[config.mk]
export PLATFORM = asap7
export DESIGN_NAME = acp_cmd_writer
export DESIGN_NICKNAME = d
export VERILOG_FILES = /design/src/rtl/acp_pkg.sv /design/src/rtl/acp_cmd_fifo.sv /design/src/rtl/acp_cmd_writer.sv
export SDC_FILE = /design/constraint.sdc
export NUM_CORES = 1
export LEC_CHECK = 0
export BUFFER_PORTS_ARGS = -buffer_cell BUFx2_ASAP7_75t_R
export CAP_MARGIN = 40
export CORE_UTILIZATION = 30
export CORNER = WC
export CTS_BUF_LIST = BUFx4_ASAP7_75t_R
export DETAILED_ROUTE_END_ITERATION = 7
export PLACE_DENSITY = 0.51
export SETUP_SLACK_MARGIN = 20.0
export SLEW_MARGIN = 20
export SYNTH_ARGS = -nofsm -noshare
export SYNTH_HDL_FRONTEND = slang
export SYNTH_SLANG_ARGS = --single-unit
[constraint.sdc]
# times in ps, capacitances in fF
create_clock -name clk50MHz -period 470 [get_ports clk50MHz]
set_clock_uncertainty 15 [all_clocks]
set_input_delay 47 -clock clk50MHz [delete_from_list [all_inputs] [get_ports clk50MHz]]
set_output_delay 47 -clock clk50MHz [all_outputs]
set_load 2 [all_outputs]
[src/rtl/acp_pkg.sv]
// rtl/acp_pkg.sv - shared types and constants for the ACP command writer
//
// Purpose: FSM state encoding, ACP control codes, register index map,
// register field positions and a packed command record.
// Ports: none (package).

package acp_pkg;

    typedef enum logic [1:0] {
        ST_IDLE = 2'd0,
        ST_ADDR = 2'd1,
        ST_DATA = 2'd2
    } acp_state_e;

    localparam logic [7:0] CTRL_IDLE = 8'h00;
    localparam logic [7:0] CTRL_ADDR = 8'h01;
    localparam logic [7:0] CTRL_DATA = 8'h02;

    localparam int ACP_ADDR_W = 3;
    localparam int ACP_DATA_W = 16;
    localparam int ACP_CMD_W  = ACP_ADDR_W + ACP_DATA_W;

    localparam logic [2:0] REG_CH0_NOTE = 3'd0;
    localparam logic [2:0] REG_CH0_FX   = 3'd1;
    localparam logic [2:0] REG_CH1_NOTE = 3'd2;
    localparam logic [2:0] REG_CH1_FX   = 3'd3;
    localparam logic [2:0] REG_CH2_NOTE = 3'd4;
    localparam logic [2:0] REG_CH2_FX   = 3'd5;
    localparam logic [2:0] REG_CH3_NOTE = 3'd6;
    localparam logic [2:0] REG_CH3_FX   = 3'd7;

    // Note register: len [10:8], vol [7:6], note [5:0]
    localparam int NOTE_LEN_MSB  = 10;
    localparam int NOTE_LEN_LSB  = 8;
    localparam int NOTE_VOL_MSB  = 7;
    localparam int NOTE_VOL_LSB  = 6;
    localparam int NOTE_NOTE_MSB = 5;
    localparam int NOTE_NOTE_LSB = 0;

    // Fx register: optB [9:8], optA [7:6], sel [5:4], dec [3:2], atk [1:0]
    localparam int FX_OPTB_MSB = 9;
    localparam int FX_OPTB_LSB = 8;
    localparam int FX_OPTA_MSB = 7;
    localparam int FX_OPTA_LSB = 6;
    localparam int FX_SEL_MSB  = 5;
    localparam int FX_SEL_LSB  = 4;
    localparam int FX_DEC_MSB  = 3;
    localparam int FX_DEC_LSB  = 2;
    localparam int FX_ATK_MSB  = 1;
    localparam int FX_ATK_LSB  = 0;

    typedef struct packed {
        logic [ACP_ADDR_W-1:0] addr;
        logic [ACP_DATA_W-1:0] data;
    } acp_cmd_t;

    function automatic logic [15:0] pack_note(input logic [2:0] len,
                                              input logic [1:0] vol,
                                              input logic [5:0] note);
        logic [15:0] r;
        r = '0;
        r[NOTE_LEN_MSB:NOTE_LEN_LSB]   = len;
        r[NOTE_VOL_MSB:NOTE_VOL_LSB]   = vol;
        r[NOTE_NOTE_MSB:NOTE_NOTE_LSB] = note;
        return r;
    endfunction

    function automatic logic [15:0] pack_fx(input logic [1:0] optb,
                                            input logic [1:0] opta,
                                            input logic [1:0] sel,
                                            input logic [1:0] dec,
                                            input logic [1:0] atk);
        logic [15:0] r;
        r = '0;
        r[FX_OPTB_MSB:FX_OPTB_LSB] = optb;
        r[FX_OPTA_MSB:FX_OPTA_LSB] = opta;
        r[FX_SEL_MSB:FX_SEL_LSB]   = sel;
        r[FX_DEC_MSB:FX_DEC_LSB]   = dec;
        r[FX_ATK_MSB:FX_ATK_LSB]   = atk;
        return r;
    endfunction

endpackage

[src/rtl/acp_cmd_fifo.sv]
// rtl/acp_cmd_fifo.sv - synchronous command FIFO with async active-low reset
//
// Purpose: small power-of-two FIFO holding {addr,data} commands.
// Ports:
//   clk50MHz, reset_n    clock, async active-low reset (flushes pointers)
//   push, wdata          write strobe and entry; ignored when full unless popping
//   pop                  read strobe; ignored when empty
//   rdata                head entry (valid while !empty)
//   full, empty          occupancy flags

module acp_cmd_fifo #(
    parameter int WIDTH = 19,
    parameter int DEPTH = 4
) (
    input  logic             clk50MHz,
    input  logic             reset_n,
    input  logic             push,
    input  logic [WIDTH-1:0] wdata,
    input  logic             pop,
    output logic [WIDTH-1:0] rdata,
    output logic             full,
    output logic             empty
);

    localparam int PW = (DEPTH > 1) ? $clog2(DEPTH) : 1;
    localparam logic [PW-1:0] PTR_ONE   = PW'(1);
    localparam logic [PW:0]   CNT_ONE   = (PW + 1)'(1);
    localparam logic [PW:0]   CNT_DEPTH = (PW + 1)'(DEPTH);

    logic [WIDTH-1:0] mem [DEPTH];
    logic [PW-1:0]    wr_ptr;
    logic [PW-1:0]    rd_ptr;
    logic [PW:0]      count;
    logic             do_push;
    logic             do_pop;

    assign full    = (count == CNT_DEPTH);
    assign empty   = (count == '0);
    // A pop in the same cycle frees the slot the push lands in.
    assign do_push = push & (~full | pop);
    assign do_pop  = pop & ~empty;
    assign rdata   = mem[rd_ptr];

    // Storage needs no reset; the pointers alone define the contents.
    always_ff @(posedge clk50MHz) begin
        if (do_push) begin
            mem[wr_ptr] <= wdata;
        end
    end

    always_ff @(posedge clk50MHz or negedge reset_n) begin
        if (!reset_n) begin
            wr_ptr <= '0;
            rd_ptr <= '0;
            count  <= '0;
        end else begin
            if (do_push) begin
                wr_ptr <= wr_ptr + PTR_ONE;
            end
            if (do_pop) begin
                rd_ptr <= rd_ptr + PTR_ONE;
            end
            case ({do_push, do_pop})
                2'b10:   count <= count + CNT_ONE;
                2'b01:   count <= count - CNT_ONE;
                default: count <= count;
            endcase
        end
    end

endmodule

[src/rtl/acp_cmd_writer.sv]
// rtl/acp_cmd_writer.sv - ACP register-write bus master with command FIFO
//
// Purpose: queues (index,value) commands and drives the two-phase ACP write
// (address phase then data phase, each held until ack), skipping the address
// phase when the slave already holds that index, aborting on ack timeout.
// Ports:
//   clk50MHz, reset_n               clock, async active-low reset
//   cmd_valid/cmd_ready             command handshake
//   cmd_addr[2:0], cmd_data[15:0]   register index and value
//   bus_out[31:0], ctrl_out[7:0]    to ACP m_bus_in / m_ctrl_in
//   ack                             phase accept pulse from ACP
//   busy                            FIFO non-empty or phase in progress
//   timeout_err, err_clr            sticky abort flag and its clear

module acp_cmd_writer
    import acp_pkg::*;
#(
    parameter int FIFO_DEPTH = 4,
    parameter int TIMEOUT    = 255,
    parameter int ADDR_CACHE = 1
) (
    input  logic        clk50MHz,
    input  logic        reset_n,
    input  logic        cmd_valid,
    output logic        cmd_ready,
    input  logic [2:0]  cmd_addr,
    input  logic [15:0] cmd_data,
    output logic [31:0] bus_out,
    output logic [7:0]  ctrl_out,
    input  logic        ack,
    output logic        busy,
    output logic        timeout_err,
    input  logic        err_clr
);

    localparam int TW = $clog2(TIMEOUT + 1);
    localparam logic [TW-1:0] T_LAST = TW'(TIMEOUT - 1);
    localparam logic [TW-1:0] T_ONE  = TW'(1);

    acp_state_e state;
    logic [2:0]    cur_addr;
    logic [15:0]   cur_data;
    logic [2:0]    last_addr;
    logic          addr_valid;
    logic [TW-1:0] phase_cnt;

    logic          fifo_full;
    logic          fifo_empty;
    logic          fifo_push;
    logic          fifo_pop;
    acp_cmd_t      fifo_wdata;
    acp_cmd_t      fifo_rdata;
    logic          cache_hit;

    assign cmd_ready  = ~fifo_full;
    assign fifo_push  = cmd_valid & cmd_ready;
    assign fifo_pop   = (state == ST_IDLE) & ~fifo_empty;
    assign fifo_wdata = '{addr: cmd_addr, data: cmd_data};
    assign busy       = (state != ST_IDLE) | ~fifo_empty;
    assign cache_hit  = (ADDR_CACHE != 0) && addr_valid && (fifo_rdata.addr == last_addr);

    acp_cmd_fifo #(
        .WIDTH (ACP_CMD_W),
        .DEPTH (FIFO_DEPTH)
    ) u_fifo (
        .clk50MHz (clk50MHz),
        .reset_n  (reset_n),
        .push     (fifo_push),
        .wdata    (fifo_wdata),
        .pop      (fifo_pop),
        .rdata    (fifo_rdata),
        .full     (fifo_full),
        .empty    (fifo_empty)
    );

    always_ff @(posedge clk50MHz or negedge reset_n) begin
        if (!reset_n) begin
            state       <= ST_IDLE;
            ctrl_out    <= CTRL_IDLE;
            bus_out     <= '0;
            cur_addr    <= '0;
            cur_data    <= '0;
            last_addr   <= '0;
            addr_valid  <= 1'b0;
            timeout_err <= 1'b0;
            phase_cnt   <= '0;
        end else begin
            // A timeout set later in this block overrides the clear.
            if (err_clr) begin
                timeout_err <= 1'b0;
            end
            case (state)
                ST_IDLE: begin
                    if (!fifo_empty) begin
                        cur_addr  <= fifo_rdata.addr;
                        cur_data  <= fifo_rdata.data;
                        phase_cnt <= '0;
                        if (cache_hit) begin
                            state    <= ST_DATA;
                            ctrl_out <= CTRL_DATA;
                            bus_out  <= {16'b0, fifo_rdata.data};
                        end else begin
                            state    <= ST_ADDR;
                            ctrl_out <= CTRL_ADDR;
                            bus_out  <= {29'b0, fifo_rdata.addr};
                        end
                    end
                end
                ST_ADDR: begin
                    if (ack) begin
                        last_addr  <= cur_addr;
                        addr_valid <= 1'b1;
                        phase_cnt  <= '0;
                        state      <= ST_DATA;
                        ctrl_out   <= CTRL_DATA;
                        bus_out    <= {16'b0, cur_data};
                    end else if (phase_cnt == T_LAST) begin
                        // Slave may have latched a partial address; forget it.
                        state       <= ST_IDLE;
                        ctrl_out    <= CTRL_IDLE;
                        bus_out     <= '0;
                        timeout_err <= 1'b1;
                        addr_valid  <= 1'b0;
                    end else begin
                        phase_cnt <= phase_cnt + T_ONE;
                    end
                end
                ST_DATA: begin
                    if (ack) begin
                        state    <= ST_IDLE;
                        ctrl_out <= CTRL_IDLE;
                        bus_out  <= '0;
                    end else if (phase_cnt == T_LAST) begin
                        state       <= ST_IDLE;
                        ctrl_out    <= CTRL_IDLE;
                        bus_out     <= '0;
                        timeout_err <= 1'b1;
                        addr_valid  <= 1'b0;
                    end else begin
                        phase_cnt <= phase_cnt + T_ONE;
                    end
                end
                default: begin
                    state    <= ST_IDLE;
                    ctrl_out <= CTRL_IDLE;
                    bus_out  <= '0;
                end
            endcase
        end
    end

endmodule
==> results.toml, run 1 <==
[hold_path]
hp-class = "in -> async"

[timing]
hold_viol = 0
fmax_mhz = 2140
setup_ws_ps = 1.75
max_slew_margin = 0.569
setup_viol = 0
drv_slew = 0
layout_min_cycle_time_ps = 468
worstMarginPinSlew_ps = 138
fin_crit_sh = 0.996
rsz0062_at_grt = "yes"

[route]
antenna_left = 0
drtIter0Drc = 159
wl_per_cell_um = 1.77
drc = 0
totalWireLength_um = 2010
drt-pass1-iter-count = 4
viasPerCell = 6.08
via_count = 6911

[job]
drv_cap = 0

[yosys]
synthXorXnorAreaFrac = 0.0136
yosysUniqueCellTypes = 34
ys_ff_latch = 157
yosys_warnings = 1
ys_seq_area_frac = 0.499
synthCells = 754
synth_compound_area_frac = 0.215
synth_comb_area_leader = "compound AO/OA/AOI/OAI gates"
syn-cell-area_um2 = 106
synth_adder_area_share = 0
synth_area_per_cell_um2 = 0.140
synth-simple-area-share = 0.190

[clock_network]
cts_tree = "built"
cts-root-buf = "BUFx4"
clk_pin_slew_worst_paths_ps = 42
cts_buffers = 17
clock_latency_ps = 115
clockBufferDepth = 2
clkSinkCount = 157
htreeDepth = 4

[setup_path]
critical_path_buf_inv_count = 2
cp_slowest_stage_delay_ps = 111
slowest_stage = "DFFASRHQNx1"
critical_path_class = "reg -> reg"
arrival_ps = 537
required_ps = 538
cp-start-kind = "flop"
critPathTopFamily = "compound AO/OA/AOI/OAI gates"
critPathMaxFanout = 15
cp_cell_sequence = "BUFx3 > OA211x2 > OR3x1 > AOI22x1 > AND4x2 > BUFx6f > AO21x2"
end_kind = "flop"

[final_layout]
final_util = 0.366
layout-drive-gt1-share = 0.339
diodes = 0
seq_area_um2 = 52.9
layout.nets = 1010
final_common_cell = "BUFx2"
areaGrowthSynthToFinish_pct = 20.6
multiInputGateArea_um2 = 44.4
num-fill-cells = 1748
final_cell_mix = "BUFx2, NOR2x1, AO21x1"

[global_route]
grtUsageTotal = 0.0576
globalRouteOverflowTotal = 0
grt_max_degree = 53
grt_pass1_wl_um = 3190
grt_pass1_vias = 6245

[place]
place_congestion = 0.548
port_buffers = 66
hpwl_um = 1390
dp_slack_ps = 8.17

[floorplan]
core-area_um2 = 349
rows = 69
dieArea_um2 = 432
die_h_um = 20.8
fp.dieW_um = 20.8
start_util = 0.303
ios = 67

[pwr]
irDropWorstVdd_uv = 3790
leakage_nw = 1300
p_total_mw = 1.57
powerDensity_mw_per_mm2 = 12300

[status]
status = "completed"
metal layers:
| metal | share of wire | up-vias | global-route usage | routed length [um] |
|---|---|---|---|---|
| M3 | 0.45 | 211 | 0.103 | 901 |
| M4 | 0.056 | 33 | 0.0181 | 113 |
| M5 | 0.015 | 0 | 0.0137 | 31 |
| M6 | 0 | 0 | 0 | 0 |
| M1 | - | 2831 | - | - |
| M2 | 0.48 | 3836 | 0.148 | 967 |
| M7 | 0 | - | 0 | 0 |
final timing paths:
path,slack [ps],cells after the start,from,end
max,2,7,u_fifo.rd_ptr[0]$_DFFE_PN0P_,bus_out[10]$_DFFE_PN0P_
min,8,5,reset_n,phase_cnt[6]$_DFFE_PN0P_
min in group clk50MHz,11,4,cmd_addr[0],u_fifo.mem[1][16]$_DFFE_PP_
min reg2reg,70,1,ctrl_out[4]$_DFFE_PN0P_,ctrl_out[4]$_DFFE_PN0P_
max in group asynchronous,373,5,reset_n,bus_out[10]$_DFFE_PN0P_
max reg2reg,2,7,u_fifo.rd_ptr[0]$_DFFE_PN0P_,bus_out[10]$_DFFE_PN0P_
timing repair:
action,in CTS,in global routing
hold endpoints to repair,123,16
gates cloned,0,1
endpoints found under the setup margin,45,54
setup buffers,4,0
hold buffers,63,5
pin swaps,1,1
cell families (layout without fill, tap and decap cells):
logic type | after synthesis | after routing
XOR/XNOR | 9 | 9
buffers and inverters | 140 | 305
AND/OR/NAND/NOR | 227 | 227
other | 1 | 81
flip-flops | 157 | 157
AO/OA/AOI/OAI | 220 | 220
sequential cells by signal (all words and copies together), names as in the netlist:
signal	cells
u_fifo.mem	76
bus_out	32
cur_data	16
ctrl_out	8
phase_cnt	8
cur_addr	3
last_addr	3
u_fifo.count	3
state	2
u_fifo.rd_ptr	2
u_fifo.wr_ptr	2
addr_valid	1
timeout_err	1
where the power goes:
group	switching, mW	internal, mW	total, mW
Clock	0.128	0.0683	0.196
Combinational	0.378	0.403	0.782
Sequential	0.0896	0.497	0.587
through the flow:
step	instance area (um^2)	hold WS [ps]	setup TNS, ps	std cells
3_5_place_dp	118	49.3	0	1032
6_report	128	7.65	0	1137
4_1_cts	127	0.0509	0	1131
3_3_place_gp	118	49.4	0	1032
5_1_grt	128	1.49	-184	1137
2_1_floorplan	109	3.75	-95.0	834
Yosys cell counts:
cell,count,area [um^2]
NOR2x1,108,9.45
AO21x1,102,8.92
INVx1,92,4.02
DFFASRHQNx1,81,30.7
DFFHQNx1,76,22.2
NAND2x1,51,4.46
OA211x2,31,3.62
BUFx2,30,2.19
OA21x2,29,2.96
OR2x2,23,2.01
OAI21x1,22,2.57
OR3x1,19,1.66
OAI22x1,14,2.04
AND3x1,10,0.875
AO21x2,10,1.02
AND2x2,9,0.787
BUFx3,8,0.700
XNOR2x2,8,1.28
OA22x2,5,0.729
BUFx12f,4,1.05
BUFx4f,4,0.467
AOI21x1,3,0.350
OR4x1,3,0.306
BUFx6f,2,0.292
AND2x4,1,0.146
AND4x2,1,0.117
AO221x1,1,0.146
AO22x2,1,0.146
AO32x1,1,0.117
AOI22x1,1,0.146
NAND2x2,1,0.146
OR5x1,1,0.117
TIEHIx1,1,0.0437
XOR2x2,1,0.160
layout make-up:
class / count / share of cell area
tie: 81 / 0.0277
multi-input combinational: 456 / 0.348
clock inverter: 15 / 0.0206
sequential: 157 / 0.414
tap: 138 / 0.0315
timing repair buffer: 181 / 0.113
clock buffer: 17 / 0.0136
inverter: 92 / 0.0316
worst reg2reg max path: stages, from the launching register on:
cell and delay, ps:
DFFASRHQNx1 111, BUFx3 44, OA211x2 58, OR3x1 53, AOI22x1 29, AND4x2 56
BUFx6f 36, AO21x2 36
No activity file was read; power rests on OpenSTA's default activity.
==> inputs of run 2 (changes only) <==
- CAP_MARGIN: 40 -> default
- clock period: 470 -> 420 ps (I/O delays scaled with it)
==> run 2 against run 1 <==
  * The flow now finishes with violations (negative setup slack)
  * Cell area is 14% higher
  * Register-to-register slack worse by 51 ps
  * Via count increased by 7.7%
  * Clock power grew 6%
  * Final cell count grew 7.8%
  * Die area unchanged
  * Critical path depth rose by 1
  * Routed wire length rose by 11%
  * Worst setup slack got worse by 51 ps
  * Worst hold slack better by 1.1 ps
  * Highest routed layer unchanged
==> results.toml, run 2 (synthesized netlist as in run 1, its figures left out) <==
[floorplan]
fp.dieW_um = 20.8
dieArea_um2 = 432
core-area_um2 = 349
ios = 67
die_h_um = 20.8
start_util = 0.303
rows = 69

[final_layout]
final_cell_mix = "BUFx2, AO21x1, NOR2x2"
diodes = 0
reg.largest.list = "u_fifo.mem x76, bus_out x32, cur_data x16"
layout-drive-gt1-share = 0.483
top_register = "u_fifo.mem"
layout.nets = 1099
areaGrowthSynthToFinish_pct = 37.2
largest_reg_flops = 76
final_common_cell = "BUFx2"

[status]
status = "finished with violations"
violations = "negative setup slack"

[global_route]
globalRouteOverflowTotal = 0
grt_pass1_vias = 6826
grt_max_degree = 45
grt_pass1_wl_um = 3540
grtUsageTotal = 0.0636

[place]
port_buffers = 66
dp_slack_ps = -42.8
place_congestion = 0.545
hpwl_um = 1530

[pwr]
powerDensity_mw_per_mm2 = 14200
leakage_nw = 1740
p_total_mw = 2.06
irDropWorstVdd_uv = 3760

[setup_path]
critical_path_class = "reg -> reg"
cp-start-kind = "flop"
end_kind = "flop"
critPathMaxFanout = 15
arrival_ps = 534
required_ps = 485

[clock_network]
cts-root-buf = "BUFx4"
htreeDepth = 4
clockBufferDepth = 2
cts_buffers = 17
clk_pin_slew_worst_paths_ps = 43
clkSinkCount = 157
cts_tree = "built"
clock_latency_ps = 112

[timing]
setup_ws_ps = -49.7
worst_hold_slack_ps = 8.72
max_slew_margin = 0.314
worstMarginPinSlew_ps = 220
layout_min_cycle_time_ps = 470
setup_viol = 110
rsz0062_at_grt = "yes"
fmax_mhz = 2130
fin_crit_sh = 1.12
drv_slew = 0
hold_viol = 0

[route]
drt-pass1-iter-count = 3
totalWireLength_um = 2240
via_count = 7444
drtIter0Drc = 152
drc = 0
viasPerCell = 6.07
wl_per_cell_um = 1.83
antenna_left = 0

[job]
drv_cap = 0

[hold_path]
hp-class = "in -> reg"
-- run 2: cell types whose count changed in the layout (fill, tap and decap cells not counted), moves of 7 or more --
| cell | change |
|---|---|
| BUFx4f | +7 |
| BUFx6f | +22 |
| NOR2x1 | -90 |
| BUFx12f | +23 |
| NOR2x2 | +90 |
| BUFx2 | +29 |
| BUFx3 | +13 |
-- run 2: power breakdown --
| group | total (mW) | internal (mW) | switching, mW |
|---|---|---|---|
| clock | 0.207 | 0.0737 | 0.133 |
| sequential | 0.681 | 0.557 | 0.124 |
| combinational | 1.18 | 0.661 | 0.513 |
-- run 2: critical path, cell delays in order, from the launching register on --
cell         delay [ps]
DFFASRHQNx1          98
BUFx6f               42
NAND2x1              16
OA211x2              56
OR3x1                54
NAND2x1              28
AND4x2               56
BUFx6f               37
AO21x2               34
-- run 2: layer usage --
| layer | wire [um] | vias to the layer above | GRT usage |
|---|---|---|---|
| M2 | 1020 | 4149 | 0.164 |
| M5 | 32 | 0 | 0.0134 |
| M4 | 141 | 34 | 0.0157 |
| M6 | 0 | 0 | 0 |
| M7 | 0 | - | 0 |
| M1 | - | 3009 | - |
| M3 | 1050 | 252 | 0.118 |
-- run 2: final cells by class --
class | count | area (um^2)
fillers | 1774 | 204
flip-flops and latches | 157 | 52.9
multi-input cells | 456 | 50.4
repair buffers | 270 | 27.1
inverters | 92 | 4.08
well taps | 138 | 4.02
tie cells | 81 | 3.54
clock buffers | 18 | 1.84
clock inverters | 14 | 1.43
-- run 2: metrics by stage --
step,cells,area [um^2],setup TNS [ps],util
2_1_floorplan,834,115,-1327,-
3_3_place_gp,1091,127,-922,0.362
3_5_place_dp,1091,127,-1035,0.362
4_1_cts,1214,143,-1852,0.410
5_1_grt,1226,145,-2890,0.416
6_report,1226,145,-1653,0.416
-- run 2: what timing repair did --
action	in CTS	in global routing
setup buffers	18	8
endpoints found under the setup margin	141	143
resized for setup	117	37
endpoints found under the hold margin	110	10
hold buffers	62	4
pin swaps	14	14
cloned	11	2
-- run 2: final timing paths --
path | start | endpoint | slack (ps) | cells after the start
max in group asynchronous | reset_n | u_fifo.rd_ptr[0]$_DFFE_PN0P_ | 278 | 5
hold reg to reg | timeout_err$_DFF_PN0_ | timeout_err$_DFF_PN0_ | 67 | 1
min in group asynchronous | reset_n | bus_out[4]$_DFFE_PN0P_ | 13 | 5
hold / removal | err_clr | timeout_err$_DFF_PN0_ | 9 | 6
setup reg to reg | u_fifo.rd_ptr[1]$_DFFE_PN0P_ | bus_out[13]$_DFFE_PN0P_ | -50 | 8
setup / recovery | u_fifo.rd_ptr[1]$_DFFE_PN0P_ | bus_out[13]$_DFFE_PN0P_ | -50 | 8
==> inputs of run 3 (changes only) <==
- CORE_UTILIZATION: 30 -> 40
- PLACE_DENSITY: 0.51 -> 0.63
==> run 3 against run 2 <==
  * The flow still finishes with violations (negative setup slack)
  * Non-clock buffer count fell by 7
  * Largest cell class unchanged
  * Sequential share of layout area rose by 0.35 points
  * Largest power group unchanged
  * Die area fell by 23%
  * Count of clock-buffer cells in the layout shrank 1
  * Clock power shrank 3%
  * Critical path type unchanged
  * Final cell count decreased by 2.2%
  * Highest routed layer unchanged
  * Via count fell by 0.73%
  * Worst hold slack better by 2.6 ps
==> results.toml, run 3 (synthesized netlist as in run 1, its figures left out) <==
[status]
status = "finished with violations"
violations = "negative setup slack"

[setup_path]
cp-start-kind = "flop"
arrival_ps = 536
cp_cell_sequence = "BUFx3 > OA211x2 > OR3x1 > AOI22x1 > AND4x2 > BUFx6f > AO21x2"
critical_path_class = "reg -> reg"
required_ps = 487
cp_slowest_stage_delay_ps = 114
regToRegSetupSlack_ps = -49
r2r-end = "bus_out[12]$_DFFE_PN0P_"
critPathMaxFanout = 15
end_kind = "flop"
slowest_stage = "DFFASRHQNx1"
reg2reg_depth = 7
r2r-start = "u_fifo.rd_ptr[0]$_DFFE_PN0P_"

[pwr]
leakage_nw = 1700
powerDensity_mw_per_mm2 = 14200
p_total_mw = 2.04
irDropWorstVdd_uv = 5450

[route]
wl_per_cell_um = 1.73
drtIter0Drc = 193
drc = 0
totalWireLength_um = 2080
antenna_left = 0
viasPerCell = 6.16
drt-pass1-iter-count = 3
via_count = 7390

[final_layout]
final_common_cell = "BUFx2"
diodes = 0
num-fill-cells = 1369
stdcell_count = 1199
layout-drive-gt1-share = 0.487
reg.largest.list = "u_fifo.mem x76, bus_out x32, cur_data x16"
largest_reg_flops = 76
top_register = "u_fifo.mem"
layout.nets = 1092
final_cell_mix = "BUFx2, AO21x1, NOR2x2"
areaGrowthSynthToFinish_pct = 35.9

[clock_network]
clock_latency_ps = 113
cts-root-buf = "BUFx4"
cts_buffers = 17
cts_tree = "built"
htreeDepth = 4
clkSinkCount = 157
clockBufferDepth = 2
clk_pin_slew_worst_paths_ps = 41

[floorplan]
rows = 59
die_h_um = 18.3
core-area_um2 = 258
dieArea_um2 = 334
start_util = 0.410
fp.dieW_um = 18.3
ios = 67

[timing]
fmax_mhz = 2130
hold_viol = 0
worstMarginPinSlew_ps = 121
setup_viol = 68
setup_ws_ps = -48.7
max_slew_margin = 0.623
worst_hold_slack_ps = 11.3
drv_slew = 0
fin_tns_setup_ps = -927
layout_min_cycle_time_ps = 469
fin_crit_sh = 1.12
rsz0062_at_grt = "yes"

[global_route]
grt_pass1_vias = 6774
grtUsageTotal = 0.0769
globalRouteOverflowTotal = 0
grt_pass1_wl_um = 3370
grt_max_degree = 34

[hold_path]
whs_endpoint = "timeout_err$_DFF_PN0_"
whs_path_depth = 5
hp-class = "in -> reg"
hold_path_startpoint = "ack"

[place]
dp_cells = 1066
dp_slack_ps = -58.5
hpwl_um = 1390
port_buffers = 66
place_congestion = 0.542

[job]
drv_cap = 0
-- run 3: power by group --
group	leakage, nW	internal (mW)	switching (mW)	total (mW)
sequential	407	0.557	0.126	0.683
combinational	1240	0.651	0.507	1.16
clock	48.6	0.0707	0.130	0.201
total	1700	1.28	0.763	2.04
-- run 3: critical path: cells and delay by family (launching register included) --
kind                   cells  cell delay (ps)
buffers and inverters      2               78
AO/OA/AOI/OAI              3              118
flip-flops                 1              114
AND/OR/NAND/NOR            2              109
-- run 3: worst max-delay path by stage --
stage                                 startpoint                      end  slack [ps]  cells after the start
global placement    u_fifo.rd_ptr[0]$_DFFE_PN0P_  bus_out[12]$_DFFE_PN0P_         -51                      6
global route        u_fifo.rd_ptr[0]$_DFFE_PN0P_  bus_out[10]$_DFFE_PN0P_         -62                      7
floorplan           u_fifo.rd_ptr[1]$_DFFE_PN0P_  bus_out[10]$_DFFE_PN0P_         -59                      8
CTS                 u_fifo.rd_ptr[0]$_DFFE_PN0P_  bus_out[10]$_DFFE_PN0P_         -48                      7
finish              u_fifo.rd_ptr[0]$_DFFE_PN0P_  bus_out[12]$_DFFE_PN0P_         -49                      7
detailed placement  u_fifo.rd_ptr[0]$_DFFE_PN0P_  bus_out[15]$_DFFE_PN0P_         -59                      6
-- run 3: final cells by class --
type	count	area (um^2)	area share
clock inverter	15	1.28	0.00891
tie	81	3.54	0.0246
tap	118	3.44	0.0239
inverter	92	4.11	0.0286
multi-input combinational	456	51.1	0.355
clock buffer	17	1.74	0.0121
sequential	157	52.9	0.367
timing repair buffer	263	25.9	0.180
-- run 3: through the flow --
stage	instance area, um^2	utilization
floorplan	115	-
global placement	125	0.485
detailed placement	125	0.485
CTS	141	0.547
global route	144	0.558
finish	144	0.558
-- run 3: layer usage --
layer | share of wire | track usage | up-vias | routed length (um)
M7 | 0 | 0 | - | 0
M3 | 0.48 | 0.148 | 291 | 1010
M5 | 0.014 | 0.0139 | 0 | 29
M6 | 0 | 0 | 0 | 0
M2 | 0.43 | 0.193 | 4069 | 892
M4 | 0.070 | 0.0209 | 35 | 146
M1 | - | - | 2995 | -
-- run 3: repair_timing --
| action | CTS | global route |
|---|---|---|
| hold endpoints to repair | 113 | 13 |
| resized for setup | 112 | 38 |
| endpoints found under the setup margin | 123 | 141 |
| pin swaps | 19 | 14 |
| hold buffers | 65 | 4 |
| cloned | 13 | 0 |
| setup buffers | 11 | 7 |
